Note: the PDK is modified. The flow below ran on IHP SG13G2 with a modified .lib file, in which the cells' delays, pin capacitances and power were randomly rescaled. The results are therefore not those of the original IHP SG13G2. The other PDK files (.lef, .gds, wire RC) are unchanged.

===== src/rtl/regfile_dump_reader.sv =====
// Debug reader that walks the register file read port and streams
// {index,data} beats over a valid/ready link, one register per READ/SEND pair.
module regfile_dump_reader #(
  parameter int NUM_REGS  = 32,
  parameter int ADDR_W    = 5,
  parameter int DATA_W    = 32,
  parameter int FIRST_REG = 0
) (
  input  logic              clk,
  input  logic              rst_n,
  input  logic              start,
  input  logic              abort,
  output logic [ADDR_W-1:0] rd_addr,
  input  logic [DATA_W-1:0] rd_data,
  output logic              rd_sel,
  output logic              m_valid,
  input  logic              m_ready,
  output logic [ADDR_W-1:0] m_index,
  output logic [DATA_W-1:0] m_data,
  output logic              busy,
  output logic              done
);

  localparam logic [ADDR_W-1:0] FirstIdx = ADDR_W'(FIRST_REG);
  localparam logic [ADDR_W-1:0] LastIdx  = ADDR_W'(NUM_REGS - 1);

  typedef enum logic [1:0] {
    IDLE,
    READ,
    SEND,
    DONE
  } state_t;

  state_t              state_q, state_d;
  logic [ADDR_W-1:0]   idx_q, idx_d;
  logic                valid_q, valid_d;
  logic [ADDR_W-1:0]   index_q, index_d;
  logic [DATA_W-1:0]   data_q, data_d;

  always_ff @(posedge clk or negedge rst_n) begin
    if (!rst_n) begin
      state_q <= IDLE;
      idx_q   <= FirstIdx;
      valid_q <= 1'b0;
      index_q <= '0;
      data_q  <= '0;
    end else begin
      state_q <= state_d;
      idx_q   <= idx_d;
      valid_q <= valid_d;
      index_q <= index_d;
      data_q  <= data_d;
    end
  end

  // Abort beats everything, including a handshake landing in the same cycle.
  always_comb begin
    state_d = state_q;
    idx_d   = idx_q;
    valid_d = valid_q;
    index_d = index_q;
    data_d  = data_q;
    case (state_q)
      IDLE: begin
        if (start && !abort) begin
          idx_d   = FirstIdx;
          state_d = READ;
        end
      end
      READ: begin
        if (abort) begin
          valid_d = 1'b0;
          state_d = IDLE;
        end else begin
          data_d  = rd_data;
          index_d = idx_q;
          valid_d = 1'b1;
          state_d = SEND;
        end
      end
      SEND: begin
        if (abort) begin
          valid_d = 1'b0;
          state_d = IDLE;
        end else if (valid_q && m_ready) begin
          valid_d = 1'b0;
          if (idx_q == LastIdx) begin
            state_d = DONE;
          end else begin
            idx_d   = idx_q + ADDR_W'(1);
            state_d = READ;
          end
        end
      end
      DONE: begin
        state_d = IDLE;
      end
      default: begin
        valid_d = 1'b0;
        state_d = IDLE;
      end
    endcase
  end

  // Status outputs decode straight from state so reset clears them at once.
  assign rd_sel  = (state_q == READ) || (state_q == SEND);
  assign rd_addr = rd_sel ? idx_q : '0;
  assign busy    = (state_q != IDLE);
  assign done    = (state_q == DONE) && !abort;
  assign m_valid = valid_q;
  assign m_index = index_q;
  assign m_data  = data_q;

endmodule


===== config.mk =====
export PLATFORM = ihp-sg13g2
export DESIGN_NAME = regfile_dump_reader
export DESIGN_NICKNAME = d
export VERILOG_FILES = /design/src/rtl/regfile_dump_reader.sv
export SDC_FILE = /design/constraint.sdc
export NUM_CORES = 1
export LEC_CHECK = 0
export BUFFER_PORTS_ARGS = -buffer_cell sg13g2_buf_2
export CAP_MARGIN = 20
export CORE_AREA = 18 18 105 108
export DETAILED_ROUTE_END_ITERATION = 16
export DIE_AREA = 0 0 123 126
export LIB_FILES = /design/modified/sg13g2_stdcell_typ_1p20V_25C.lib
export PLACE_DENSITY = 0.79
export SETUP_SLACK_MARGIN = 0.15
export SKIP_LAST_GASP = 1
export SLEW_MARGIN = 10
export SYNTH_ARGS = -nofsm -noshare
export SYNTH_HDL_FRONTEND = slang
export SYNTH_SLANG_ARGS = --single-unit

===== constraint.sdc =====
create_clock -name clk -period 1 [get_ports clk]
set_input_delay 0.15 -clock clk [delete_from_list [all_inputs] [get_ports clk]]
set_output_delay 0.15 -clock clk [all_outputs]
set_load 0.02 [all_outputs]

===== ihp-sg13g2_excerpts/config.mk =====
# From ihp-sg13g2/config.mk (excerpt)
# A value set with ?= is a default, which the design's own settings replace.
export DONT_USE_CELLS += \
sg13g2_lgcp_1 \
sg13g2_sighold \
sg13g2_slgcp_1 \
sg13g2_dfrbp_2
export MIN_ROUTING_LAYER    ?= Metal2
export MAX_ROUTING_LAYER    ?= Metal5

===== ihp-sg13g2_excerpts/tech.lef =====
# From ihp-sg13g2/lef/sg13g2_tech.lef (excerpt)
LAYER Metal1
  TYPE ROUTING ;
  DIRECTION HORIZONTAL ;
  PITCH 0.42 ;
  WIDTH 0.16 ;
END Metal1
LAYER Metal2
  TYPE ROUTING ;
  DIRECTION VERTICAL ;
  PITCH 0.48 ;
  WIDTH 0.20 ;
END Metal2
LAYER Metal3
  TYPE ROUTING ;
  DIRECTION HORIZONTAL ;
  PITCH 0.42 ;
  WIDTH 0.20 ;
END Metal3
LAYER Metal4
  TYPE ROUTING ;
  DIRECTION VERTICAL ;
  PITCH 0.48 ;
  WIDTH 0.20 ;
END Metal4
LAYER Metal5
  TYPE ROUTING ;
  DIRECTION HORIZONTAL ;
  PITCH 0.42 ;
  WIDTH 0.20 ;
END Metal5
# From ihp-sg13g2/lef/sg13g2_stdcell.lef (excerpt)
SITE CoreSite
  CLASS CORE ;
  SIZE 0.48 BY 3.78 ;
END CoreSite

===== ihp-sg13g2_excerpts/setRC.tcl =====
# From ihp-sg13g2/setRC.tcl (excerpt)
# Resistance in kohm and capacitance in pF, per um of wire. Final timing uses extracted values instead.
set_layer_rc -layer Metal2 -resistance 2.53519E-03 -capacitance 1.69121E-04
set_layer_rc -layer Metal3 -resistance 1.54329E-03 -capacitance 1.82832E-04
set_layer_rc -layer Metal4 -resistance 6.31424E-04 -capacitance 1.66454E-04
set_layer_rc -layer Metal5 -resistance 6.84051E-04 -capacitance 8.57431E-05
set_wire_rc -signal -resistance 2.07259E-03 -capacitance 1.73072E-04
set_wire_rc -clock -resistance 2.48603E-03 -capacitance 1.44812E-04

===== ihp-sg13g2_excerpts/modified/cells.lib =====
/* Modified .lib (not the original IHP SG13G2 values) */
/* Excerpt of the modified library that the flow read. It holds, for a selection of cell families,
   the type with the most instances after synthesis of the first run. Some cells of the worst setup
   path after synthesis of the first run are included. Delay tables are given for some arcs of that
   path, cut to the rows and columns near its slews and loads. Where several tables fit an arc's
   edges, the slowest sets its delay; tables that set no delay on this path are left out. Further
   tables are examples, with their first few index points only. Everything else is left out. */
/* /design/modified/sg13g2_stdcell_typ_1p20V_25C.lib (modified) */
library (sg13g2_stdcell_typ_1p20V_25C) {
  delay_model : table_lookup;
  capacitive_load_unit (1,pf);
  leakage_power_unit : "1pW";
  time_unit : "1ns";
  voltage_unit : "1V";
  nom_voltage : 1.2;
  power_lut_template (POWER_7x7ds1) {
    variable_1 : input_transition_time;
    variable_2 : total_output_net_capacitance;
  }
  lu_table_template (TIMING_DELAY_7x7ds1) {
    variable_1 : input_net_transition;
    variable_2 : total_output_net_capacitance;
  }
  power_lut_template (passive_POWER_7x1ds1) {
    variable_1 : input_transition_time;
  }
  cell (sg13g2_a22oi_1) {
    area : 10.8486;
    cell_leakage_power : 81.9304;
    pin (Y) {
      direction : "output";
      function : "!((A1*A2)+(B1*B2))";
      max_capacitance : 0.3;
      timing () {
        related_pin : "A1";
        timing_sense : negative_unate;
        timing_type : combinational;
        cell_rise (TIMING_DELAY_7x7ds1) {
          index_1 ("0.0186, 0.0966");
          index_2 ("0.001, 0.0234");
          values ( \
            "0.0535345, 0.183694", \
            "0.0812077, 0.216667" \
          );
        }
      }
    }
    pin (A1) {
      direction : "input";
      capacitance : 0.00238978;
    }
    pin (A2) {
      direction : "input";
      capacitance : 0.00238368;
    }
    pin (B1) {
      direction : "input";
      capacitance : 0.00233916;
    }
    pin (B2) {
      direction : "input";
      capacitance : 0.00232185;
    }
  }
  cell (sg13g2_and2_1) {
    area : 9.072;
    cell_leakage_power : 67.4289;
    pin (X) {
      direction : "output";
      function : "(A*B)";
      max_capacitance : 0.3;
      timing () {
        related_pin : "A";
        timing_sense : positive_unate;
        timing_type : combinational;
        cell_rise (TIMING_DELAY_7x7ds1) {
          index_1 ("0.0186, 0.0966");
          index_2 ("0.001, 0.0234");
          values ( \
            "0.0497231, 0.101311", \
            "0.0738654, 0.126184" \
          );
        }
      }
    }
    pin (A) {
      direction : "input";
      capacitance : 0.00264426;
    }
    pin (B) {
      direction : "input";
      capacitance : 0.00263756;
    }
  }
  cell (sg13g2_buf_16) {
    area : 45.36;
    cell_leakage_power : 817.38;
    pin (X) {
      direction : "output";
      function : "A";
      max_capacitance : 4.8;
      timing () {
        related_pin : "A";
        timing_sense : positive_unate;
        timing_type : combinational;
        cell_rise (TIMING_DELAY_7x7ds1) {
          index_1 ("0.0186, 0.0966");
          index_2 ("0.001, 0.3744");
          values ( \
            "0.0649247, 0.150733", \
            "0.108588, 0.19578" \
          );
        }
      }
      internal_power () {
        related_pin : "A";
        rise_power (POWER_7x7ds1) {
          index_1 ("0.0186, 0.0966");
          index_2 ("0.001, 0.3744, 0.624");
          values ( \
            "0.0644578, 0.0717308, 0.0722156", \
            "0.0634442, 0.0684923, 0.0701677" \
          );
        }
      }
    }
    pin (A) {
      direction : "input";
      capacitance : 0.0144924;
    }
  }
  cell (sg13g2_dfrbpq_1) {
    area : 48.9888;
    cell_leakage_power : 265.468;
    pin (Q) {
      direction : "output";
      function : "IQ";
      max_capacitance : 0.3;
      timing () {
        related_pin : "CLK";
        timing_sense : non_unate;
        timing_type : rising_edge;
        cell_rise (TIMING_DELAY_7x7ds1) {
          index_1 ("0.0186, 0.0966");
          index_2 ("0.001, 0.0234, 0.039");
          values ( \
            "0.110982, 0.157305, 0.188059", \
            "0.137657, 0.184388, 0.215225" \
          );
        }
      }
    }
    pin (CLK) {
      direction : "input";
      capacitance : 0.00216035;
      internal_power () {
        rise_power (passive_POWER_7x1ds1) {
          index_1 ("0.0186, 0.0966");
          values ( \
            "0.00938978, 0.00906142" \
          );
        }
      }
    }
    pin (D) {
      direction : "input";
      capacitance : 0.0011073;
    }
    pin (RESET_B) {
      direction : "input";
      capacitance : 0.00396759;
    }
    ff (IQ,IQN) {
      clear : "RESET_B'";
      clocked_on : "CLK";
      next_state : "D";
    }
  }
  cell (sg13g2_inv_1) {
    area : 5.4432;
    cell_leakage_power : 39.062;
    pin (Y) {
      direction : "output";
      function : "!(A)";
      max_capacitance : 0.3;
      timing () {
        related_pin : "A";
        timing_sense : negative_unate;
        timing_type : combinational;
        cell_rise (TIMING_DELAY_7x7ds1) {
          index_1 ("0.0186, 0.0966, 0.174");
          index_2 ("0.001, 0.0234");
          values ( \
            "0.013984, 0.0577299", \
            "0.0270867, 0.0866177", \
            "0.0336323, 0.1095" \
          );
        }
      }
    }
    pin (A) {
      direction : "input";
      capacitance : 0.00212191;
    }
  }
  cell (sg13g2_mux2_1) {
    area : 18.144;
    cell_leakage_power : 86.2186;
    pin (X) {
      direction : "output";
      function : "(!S*A0)+(S*A1)";
      max_capacitance : 0.3;
      timing () {
        related_pin : "S";
        timing_sense : negative_unate;
        timing_type : combinational;
        when : "(A0 * !A1)";
        cell_fall (TIMING_DELAY_7x7ds1) {
          index_1 ("0.0186, 0.0966");
          index_2 ("0.001, 0.0234");
          values ( \
            "0.144151, 0.212871", \
            "0.178872, 0.247517" \
          );
        }
      }
      internal_power () {
        related_pin : "S";
        rise_power (POWER_7x7ds1) {
          index_1 ("0.0186, 0.0966");
          index_2 ("0.001, 0.0234");
          values ( \
            "0.00998445, 0.0104031", \
            "0.00988397, 0.0102814" \
          );
        }
      }
    }
    pin (A0) {
      direction : "input";
      capacitance : 0.00244688;
    }
    pin (A1) {
      direction : "input";
      capacitance : 0.00253846;
    }
    pin (S) {
      direction : "input";
      capacitance : 0.00444427;
    }
  }
  cell (sg13g2_nand2b_1) {
    area : 9.072;
    cell_leakage_power : 45.0163;
    pin (Y) {
      direction : "output";
      function : "!(!A_N*B)";
      max_capacitance : 0.3;
      timing () {
        related_pin : "A_N";
        timing_sense : positive_unate;
        timing_type : combinational;
        cell_fall (TIMING_DELAY_7x7ds1) {
          index_1 ("0.0186, 0.0966, 0.174");
          index_2 ("0.001, 0.0234");
          values ( \
            "0.0645298, 0.163447", \
            "0.0977038, 0.197232", \
            "0.118285, 0.218119" \
          );
        }
      }
    }
    pin (A_N) {
      direction : "input";
      capacitance : 0.00224218;
    }
    pin (B) {
      direction : "input";
      capacitance : 0.00302537;
    }
  }
  cell (sg13g2_nor2_1) {
    area : 7.2576;
    cell_leakage_power : 33.1694;
    pin (Y) {
      direction : "output";
      function : "!(A+B)";
      max_capacitance : 0.3;
    }
    pin (A) {
      direction : "input";
      capacitance : 0.0022197;
    }
    pin (B) {
      direction : "input";
      capacitance : 0.00213091;
    }
  }
  cell (sg13g2_nor2_2) {
    area : 10.8864;
    pin (Y) {
      direction : "output";
      function : "!(A+B)";
      max_capacitance : 0.3;
      timing () {
        related_pin : "B";
        timing_sense : negative_unate;
        timing_type : combinational;
        cell_rise (TIMING_DELAY_7x7ds1) {
          index_1 ("0.0186, 0.0966");
          index_2 ("0.001, 0.0234");
          values ( \
            "0.0236063, 0.0754811", \
            "0.0392045, 0.101264" \
          );
        }
      }
    }
    pin (A) {
      direction : "input";
      capacitance : 0.00423642;
    }
    pin (B) {
      direction : "input";
      capacitance : 0.00409115;
    }
  }
  cell (sg13g2_o21ai_1) {
    area : 9.072;
    cell_leakage_power : 51.9224;
    pin (Y) {
      direction : "output";
      function : "!((A1+A2)*B1)";
      max_capacitance : 0.3;
      timing () {
        related_pin : "A1";
        timing_sense : negative_unate;
        timing_type : combinational;
        cell_rise (TIMING_DELAY_7x7ds1) {
          index_1 ("0.0186, 0.0966, 0.174");
          index_2 ("0.001, 0.0234");
          values ( \
            "0.0868939, 0.290715", \
            "0.123953, 0.332842", \
            "0.148049, 0.368895" \
          );
        }
      }
    }
    pin (A1) {
      direction : "input";
      capacitance : 0.00242752;
    }
    pin (A2) {
      direction : "input";
      capacitance : 0.00240523;
    }
    pin (B1) {
      direction : "input";
      capacitance : 0.00231093;
    }
  }
  cell (sg13g2_or2_1) {
    area : 9.072;
    cell_leakage_power : 87.3202;
    pin (X) {
      direction : "output";
      function : "(A+B)";
      max_capacitance : 0.3;
      timing () {
        related_pin : "A";
        timing_sense : positive_unate;
        timing_type : combinational;
        cell_rise (TIMING_DELAY_7x7ds1) {
          index_1 ("0.0186, 0.0966, 0.174");
          index_2 ("0.001, 0.0234, 0.039");
          values ( \
            "0.0670764, 0.145586, 0.197271", \
            "0.111301, 0.190433, 0.242182", \
            "0.139821, 0.219988, 0.271688" \
          );
        }
      }
    }
    pin (A) {
      direction : "input";
      capacitance : 0.00192563;
    }
    pin (B) {
      direction : "input";
      capacitance : 0.00179175;
    }
  }
}

The following results are with the modified .lib, not the original.
; ---- Yosys cells after proc, flatten, opt, wreduce, memory -nomap -nowiden
; Index checks and enable logic that the tools add are counted.
; W data, S select, Z words.
[totals]
register_bits = 45
in_bits = 37
out_inout_bits = 46
elab_cells = 45
[op_classes]
addsub = 1
n_eq_ne = 9
n_mux = 16
bitwise = 1
n_reduce_logical = 13
[op_table]
columns = cell, n
row1 = $mux W5, 5
row2 = $mux W2, 5
row3 = $pmux W5 S2, 1
row4 = $ne A2 B2 Y1 const B, 4
row5 = $pmux W2 S4, 1
row6 = $reduce_and A2 Y1, 3
row7 = $reduce_bool A2 Y1, 3
row8 = $add A5 B1 Y5 const B, 1
row9 = $eq A5 B5 Y1 const B, 1
row10 = $reduce_and A5 Y1, 1
row11 = $eq A2 B2 Y1 const B, 2
row12 = $logic_and A1 B1 Y1, 3
row13 = $mux W1, 3
row14 = $ne A3 B3 Y1 const B, 1
row15 = $eq A2 B1 Y1 const B, 1
row16 = $logic_not A2 Y1, 1
row17 = $pmux W1 S2, 1
row18 = $logic_not A1 Y1, 1
row19 = $logic_or A1 B1 Y1, 1
row20 = $not A1 Y1, 1

; ---- Longest topological paths before layout
; Gate-level depths: netlist of the first run.
[logic_depth]
ltp_word = 5
depth_mapped = 5
depth_no_buf = 4

; ---- Worst setup path before layout of the first run
; OpenSTA, ideal clock, no wires.
[synth_path]
path_type = in2reg
startpoint = in abort
endpoint = reg data_q[0], in the netlist m_data[0]
setup_time_ps = 87
t_arrival_ps = 640
required_ps = 913
slack_ps = 273
stages = 5
path_buffers = 2
cell_sequence = nand2b_1 -> nor2_2 -> buf_16 -> buf_16 -> mux2_1
[synth_via]
elab_chain_cells = 2
[synth_rtl]
columns = item, line
row1 = from (decl), 12  ; input logic abort,
row2 = $not A1 Y1 (no line), --
row3 = $reduce_and A2 Y1 (no line), --
row4 = to (signal assigned), 52  ; data_q <= data_d;
row5 = to (decl), 38  ; logic [DATA_W-1:0] data_q, data_d;
; Every way passes these cells.
; A chain may end at the register's enable or synchronous reset.

; ---- Final worst setup path of the first run
[layout_path]
startpoint = reg state_q[0]
endpoint = out rd_addr[2]
[layout_via]
elab_chain_cells = 3
word_cells_on_any_way = 4
cone_classes = eq/ne (2) / mux (1) / reduce/logical (1)
[layout_rtl]
columns = item, line
row1 = from (decl), 34  ; state_t state_q, state_d;
row2 = from (signal assigned), 48  ; state_q <= state_d;
row3 = $eq A2 B1 Y1 / $eq A2 B2 Y1 (equally long branches), 106  ; assign rd_sel = (state_q == READ) || (state_q == SEND);
row4 = $logic_or A1 B1 Y1 (*), 106
row5 = $mux W5 (*), 107  ; assign rd_addr = rd_sel ? idx_q : '0;
row6 = to (decl), 13  ; output logic [ADDR_W-1:0] rd_addr,
; Mark *: on every way between the ends. The rest lies on a longest branch, timed or not.

; ---- Use of the excerpt's cells after synthesis of the first run
[synth_cells_by_type]
columns = cell, n, total_area_um2
row1 = dfrbpq_1, 45, 2204.5
row2 = mux2_1, 30, 544.3
row3 = nor2_1, 7, 50.8
row4 = and2_1, 6, 54.4
row5 = nand2b_1, 6, 54.4
row6 = a22oi_1, 5, 54.2
row7 = o21ai_1, 5, 45.4
row8 = buf_16, 4, 181.4
row9 = inv_1, 4, 21.8
row10 = nor2_2, 1, 10.9
row11 = or2_1, 1, 9.1
row12 = other types (11), 29, 366.5
row13 = total, 143, 3597.8

; ---- Worst setup path after synthesis of the first run, arc by arc
; OpenSTA, ideal clock, no wires.
[synth_launch]
path_type = in2reg
input_arrival_ns = 0.1500
[synth_arcs]
columns = cell, pins, edges, in_slew_ns, load_pF, cell_delay_ns
row1 = nand2b_1, A_N->Y, fall->fall, 0.0000, 0.0063, 0.0801
row2 = nor2_2, B->Y, fall->rise, 0.0567, 0.0147, 0.0661
row3 = buf_16, A->X, rise->rise, 0.0631, 0.0756, 0.1072
row4 = buf_16, A->X, rise->rise, 0.0399, 0.0448, 0.0870
row5 = mux2_1, S->X, rise->fall, 0.0302, 0.0011, 0.1497
[synth_capture]
t_arrival_ns = 0.6400
required_ns = 0.9134
slack_ns = 0.2734

The following results are with the modified .lib, not the original.
==> impl_metrics.sql, run 1 <==
INSERT INTO impl_metrics (metric_group, metric, value, unit) VALUES
('status', 'outcome', 'completed', ''),
('finish', 'final-instance-count-excl-fill', '258', ''),
('clock_network', 'ctsRootBufferMaster', 'buf_4', ''),
('yosys', 'yosys.cell_types.count', '22', ''),
('route', 'detailedRoute.firstIterationViolations', '85', ''),
('placement', 'routability_congestion_estimate', '0.557', ''),
('yosys', 'seq_area_frac_synth', '61.3', '%'),
('power', 'power_density_over_the_cells', '996', 'nW/µm²'),
('route', 'wl', '6.81', 'mm'),
('clock_network', 'clock_latency', '250', 'ps'),
('yosys', 'ys_seq_elements', '45', ''),
('sta', 'max_slew_margin', '92.2', '%'),
('critical_path', 'cp_data_required_time', '850', 'ps'),
('finish', 'insertedDiodeCount', '0', ''),
('yosys', 'syn-mean-instance-area', '25.2', 'µm²'),
('sta', 'max_slew.worst_pin.slew', '196', 'ps'),
('critical_path', 'path_cells', 'nor2b_2 > nand2b_2 > and2_1 > buf_8', ''),
('finish', 'layout.cells.most_common_list', 'buf_2, dfrbpq_1, mux2_1, buf_1, buf_4', ''),
('finish', 'layout_cell_share_with_drive_strength_beyond_1', '46.1', '%'),
('sta', 'unrepaired_setup_endpoints_after_global_routing', 'true', ''),
('power', 'p_leak', '91.1', 'nW'),
('sta', 'setup_viol_count_final', '0', ''),
('die', 'core-area', '7510', 'µm²'),
('die', 'well_tap_count', '0', ''),
('grt', 'grt_pass1_wl', '10.6', 'mm'),
('sta', 'pins_over_their_fanout_limit', '0', ''),
('grt', 'overflow', '0', ''),
('grt', 'grt_antenna_before_repair', '0', ''),
('sta', 'timing.fmax', '1.08', 'GHz'),
('route', 'avgRoutedWirePerCell', '26.4', 'µm'),
('power', 'vdd_ir_drop_max', '0.0101', 'V'),
('sta', 'timing.final.max_slew_violations', '0', ''),
('grt', 'first_global_vias', '1571', ''),
('critical_path', 'worstPathBufferInverterCount', '1', ''),
('route', 'number_of_vias_after_detailed_routing', '1412', ''),
('critical_path', 'worst_path_largest_cell_delay', '140', 'ps'),
('placement', 'hpwlAfterDp', '5.30', 'mm'),
('die', 'die_height', '126', 'µm'),
('placement', 'dp.cells', '237', ''),
('route', 'drc', '0', ''),
('yosys', 'mappedNetlistArea', '3600', 'µm²'),
('yosys', 'synth_ff_type', 'dfrbpq_1', ''),
('finish', 'final_design_area_no_fill', '4640', 'µm²'),
('clock_network', 'cts_tree', 'done', ''),
('sta', 'period_needed', '928', 'ps'),
('job', 'cap_viol_max_count', '0', ''),
('grt', 'grt.total_usage', '6.25', '%'),
('finish', 'area_delta_synth_final', '29.0', '%'),
('route', 'drt-metal2-wl', '3.61', 'mm'),
('clock_network', 'tritoncts.num_buffers', '9', ''),
('critical_path', 'worst_setup_path_start_kind', 'register', ''),
('clock_network', 'clkSlewWorstSetupHoldPaths', '50', 'ps'),
('critical_path', 'rrSetupSlack', '70', 'ps'),
('yosys', 'postSynthCellCount', '143', ''),
('finish', 'layout.cells.most_common', 'buf_2', ''),
('critical_path', 'critical_path.top_delay_family', 'simple AND/OR/NAND/NOR gates', ''),
('sta', 'hold_violations', '0', ''),
('critical_path', 'timing.critical_path.to_type', 'primary output', ''),
('die', 'io_pins', '83', ''),
('route', 'metal4_wirelength', '147', 'µm'),
('clock_network', 'numClockSinks', '45', ''),
('sta', 'finalCritPeriodShare', '92.8', '%'),
('route', 'metal3_length', '3.05', 'mm'),
('finish', 'number_of_fill_cells', '371', ''),
('critical_path', 'critical_path_peak_fanout', '6', ''),
('die', 'design.die.area', '15500', 'µm²'),
('critical_path', 'timing.critical_path.slowest_stage_cell', 'dfrbpq_2', ''),
('die', 'rows', '23', ''),
('critical_path', 'crit_arrival', '780', 'ps'),
('route', 'viasPerCell', '5.47', ''),
('sta', 'totalNegativeSetupSlack', '0', 'ps'),
('placement', 'input_output_buffers', '82', ''),
('grt', 'grt_start_max_net_pins', '9', ''),
('clock_network', 'h-tree-depth', '3', ''),
('yosys', 'post_synthesis_net_count', '180', ''),
('yosys', 'yosysWarningCount', '1', ''),
('sta', 'post_route_clock_skew', '5.57', 'ps'),
('die', 'starting_density', '47.9', '%'),
('worst_hold_path', 'hp-class', 'input pin to register', ''),
('die', 'floorplan.die.width', '123', 'µm'),
('route', 'number_of_detailed_routing_iterations_run_before_antenna_repair', '4', ''),
('finish', 'layout.nets', '294', ''),
('placement', 'dpl_cell_area', '4270', 'µm²'),
('critical_path', 'start_to_end_type_of_the_worst_setup_path', 'register to primary output', ''),
('clock_network', 'cts_max_path_buffers', '2', ''),
('route', 'drtAntennaViolNets', '0', '');
==> path summary, 6_finish.rpt <==
path,from,endpoint,cells past startpoint
worst max-delay path,state_q[0],rd_addr[2],4
worst min-delay path,rd_data[14],m_data[14],2
worst max register to register,state_q[0],m_data[5],5
worst min register to register,idx_q[4],idx_q[4],2
max in group asynchronous,rst_n,m_data[24],3
min in group asynchronous,rst_n,m_data[6],2
==> Yosys cell counts (all sizes together), types with 2 or more instances <==
| cell | n | area (µm²) |
|---|---|---|
| dfrbpq | 45 | 2200 |
| nand2b | 6 | 54.4 |
| nor2b | 5 | 49.0 |
| nand2 | 4 | 29.0 |
| nor2 | 8 | 61.7 |
| a21oi | 5 | 45.4 |
| nand3 | 2 | 18.1 |
| a21o | 2 | 25.4 |
| o21ai | 5 | 45.4 |
| inv | 4 | 21.8 |
| buf | 5 | 205 |
| and2 | 6 | 54.4 |
| mux2 | 37 | 684 |
| a22oi | 5 | 54.2 |
==> what timing repair did <==
action | in CTS | in global routing
hold buffers | 0 | 0
setup buffers | 5 | 4
pin swaps | 6 | 4
cloned | 0 | 0
endpoints found under the hold margin | 0 | 0
resized for setup | 12 | 8
endpoints found under the setup margin | 43 | 44
==> power breakdown <==
group | switching, W | internal [W]
Clock | 0.000313 | 0.000339
Sequential | 0.000169 | 0.00263
Combinational | 0.000569 | 0.000608
==> state kept, by name (all words and copies together), names as in the netlist <==
signal,flops
m_valid,1
m_data,32
idx_q,5
m_index,5
state_q,2
==> layer usage <==
layer	vias up	share of wire (%)	GRT usage (%)
Metal1	767	-	-
Metal2	614	53	15.6
Metal3	31	45	10.1
Metal4	0	2.2	0.123
Metal5	-	0	0
==> layout make-up <==
type | count | area [µm²] | share of cell area [%]
Sequential cell | 45 | 2210 | 47.6
Inverter | 4 | 21.8 | 0.469
Timing Repair Buffer | 108 | 1080 | 23.2
Multi-Input combinational cell | 89 | 1180 | 25.4
Clock buffer | 12 | 158 | 3.40
==> per-stage QoR <==
step	power [W]	setup WS [ps]	utilization, %	hold slack (ps)
CTS	0.00466	26.3	60.9	65.1
global route	0.00488	-6.04	61.8	43.4
floorplan	0.00349	273	-	210
detailed placement	0.00397	14.9	56.9	235
global placement	0.00395	58.1	56.9	232
finish	0.00463	72.0	61.8	76.9
==> kinds of logic after synthesis <==
kind of cell / synth area share, %
compound gates: 4.74
buf+inv: 6.30
flops: 61.3
mux: 19.0
simple gates: 8.67
(Power assumes the default switching activity.)
==> run 2, diff against run 1 <==
CELL_PAD_IN_SITES_DETAIL_PLACEMENT = 2   (was unset)
CELL_PAD_IN_SITES_GLOBAL_PLACEMENT = 2   (was unset)
CORE_AREA = 18 18 165 95   (was 18 18 105 108)
DIE_AREA = 0 0 183 113   (was 0 0 123 126)
PLACE_DENSITY = unset   (was 0.79)
PLACE_DENSITY_LB_ADDON = 0.1   (was unset)
The following results are with the modified .lib, not the original.
==> impl_metrics.sql, run 2 (same netlist as run 1, synthesis figures left out) <==
INSERT INTO impl_metrics (metric_group, metric, value, unit) VALUES
('route', 'number_of_detailed_routing_iterations_run_before_antenna_repair', '4', ''),
('die', 'starting_density', '32.5', '%'),
('critical_path', 'critical_path_peak_fanout', '6', ''),
('critical_path', 'worstPathBufferInverterCount', '1', ''),
('sta', 'period_needed', '905', 'ps'),
('grt', 'first_global_vias', '1685', ''),
('critical_path', 'timing.critical_path.to_type', 'primary output', ''),
('finish', 'layout.cells.most_common_list', 'buf_2, dfrbpq_1, mux2_1, buf_8, buf_1', ''),
('critical_path', 'worst_setup_path_start_kind', 'register', ''),
('finish', 'largest_reg_flops', '32', ''),
('status', 'outcome', 'completed', ''),
('placement', 'dpl_cell_area', '4280', 'µm²'),
('sta', 'max_slew.worst_pin.slew', '232', 'ps'),
('sta', 'totalNegativeSetupSlack', '0', 'ps'),
('sta', 'hold_violations', '0', ''),
('route', 'metal4_wirelength', '8', 'µm'),
('finish', 'layout.nets', '302', ''),
('placement', 'routability_congestion_estimate', '0.527', ''),
('die', 'floorplan.die.width', '183', 'µm'),
('sta', 'timing.final.max_slew_violations', '0', ''),
('sta', 'finalCritPeriodShare', '90.5', '%'),
('worst_hold_path', 'hp-class', 'input pin to register', ''),
('die', 'well_tap_count', '0', ''),
('die', 'design.die.area', '20700', 'µm²'),
('clock_network', 'post_cts_hold_buffer_count', '0', ''),
('route', 'avgRoutedWirePerCell', '33.4', 'µm'),
('sta', 'max_slew_margin', '90.8', '%'),
('power', 'power_density_over_the_cells', '1020', 'nW/µm²'),
('placement', 'input_output_buffers', '82', ''),
('sta', 'pins_over_their_fanout_limit', '0', ''),
('die', 'rows', '20', ''),
('route', 'detailedRoute.firstIterationViolations', '63', ''),
('sta', 'timing.fmax', '1.11', 'GHz'),
('sta', 'setup_viol_count_final', '0', ''),
('clock_network', 'h-tree-depth', '3', ''),
('finish', 'area_delta_synth_final', '38.7', '%'),
('clock_network', 'cts_max_path_buffers', '2', ''),
('clock_network', 'clock_latency', '200', 'ps'),
('clock_network', 'cts_tree', 'done', ''),
('die', 'io_pins', '83', ''),
('critical_path', 'timing.critical_path.slowest_stage_cell', 'dfrbpq_2', ''),
('critical_path', 'path_cells', 'nor2b_2 > nand2b_2 > and2_1 > buf_8', ''),
('sta', 'unrepaired_setup_endpoints_after_global_routing', 'true', ''),
('route', 'drc', '0', ''),
('route', 'wl', '8.88', 'mm'),
('critical_path', 'start_to_end_type_of_the_worst_setup_path', 'register to primary output', ''),
('route', 'number_of_vias_after_detailed_routing', '1464', ''),
('finish', 'insertedDiodeCount', '0', ''),
('power', 'vdd_ir_drop_max', '0.00816', 'V'),
('finish', 'layout_cell_share_with_drive_strength_beyond_1', '47.7', '%'),
('job', 'cap_viol_max_count', '0', ''),
('power', 'p_leak', '171', 'nW'),
('finish', 'layout.cells.most_common', 'buf_2', ''),
('grt', 'grt_antenna_before_repair', '0', ''),
('route', 'viasPerCell', '5.50', ''),
('die', 'core-area', '11100', 'µm²'),
('finish', 'final_design_area_no_fill', '4990', 'µm²'),
('placement', 'hpwlAfterDp', '6.97', 'mm'),
('grt', 'grt_pass1_wl', '12.8', 'mm'),
('critical_path', 'cp_data_required_time', '850', 'ps'),
('die', 'die_height', '113', 'µm'),
('grt', 'grt.total_usage', '5.75', '%'),
('critical_path', 'critical_path.top_delay_family', 'simple AND/OR/NAND/NOR gates', ''),
('grt', 'grt_start_max_net_pins', '9', ''),
('route', 'drtAntennaViolNets', '0', ''),
('sta', 'post_route_clock_skew', '3.11', 'ps'),
('clock_network', 'numClockSinks', '45', ''),
('critical_path', 'crit_arrival', '750', 'ps'),
('grt', 'overflow', '0', ''),
('clock_network', 'clkSlewWorstSetupHoldPaths', '30', 'ps'),
('critical_path', 'worst_path_largest_cell_delay', '150', 'ps'),
('finish', 'final_util', '45.1', '%'),
('route', 'drt-metal2-wl', '4.82', 'mm'),
('clock_network', 'tritoncts.num_buffers', '9', ''),
('critical_path', 'rrSetupSlack', '120', 'ps'),
('clock_network', 'ctsRootBufferMaster', 'buf_8', ''),
('route', 'metal3_length', '4.05', 'mm');
run 2: metrics by stage:
stage / hold WS [ps] / worst slack, ps / cells / power, W
2_1_floorplan: 210 / 273 / 143 / 0.00349
3_3_place_gp: 243 / 46.1 / 238 / 0.00398
3_5_place_dp: 246 / 7.24 / 238 / 0.00403
4_1_cts: 126 / 92.9 / 254 / 0.00512
5_1_grt: 124 / 41.6 / 266 / 0.00535
6_report: 138 / 95.1 / 266 / 0.00510
run 2: area by class of cell:
cell class	instances	area [µm²]
multi-input combinational	89	1190
sequential	45	2210
timing repair buffer	116	1330
clock buffer	12	240
fill	683	6080
inverter	4	21.8
run 2: layer usage:
layer   part of all wire [%]  GRT usage [%]
Metal5                     0              0
Metal4                 0.090              0
Metal3                    46           9.68
Metal2                    54           13.9
run 2: power breakdown:
part	total (W)	internal, W	switching (W)
Combinational	0.00124	0.000647	0.000598
Clock	0.00102	0.000630	0.000395
Sequential	0.00283	0.00264	0.000196
Total	0.00510	0.00391	0.00119
run 2: worst paths after layout:
check                             from          to  depth (start not counted)
min                        rd_data[30]  m_data[30]                          2
max in group asynchronous        rst_n  m_index[2]                          3
min reg2reg                   idx_q[4]    idx_q[4]                          2
min in group asynchronous        rst_n  m_data[20]                          1
max reg2reg                 state_q[0]   m_data[5]                          5
max                         state_q[0]  rd_addr[1]                          4
run 2: repair_timing:
| item | in CTS | in global routing |
|---|---|---|
| pin swaps | 6 | 3 |
| endpoints found under the setup margin | 42 | 51 |
| resized for setup | 23 | 18 |
| setup buffers | 4 | 12 |
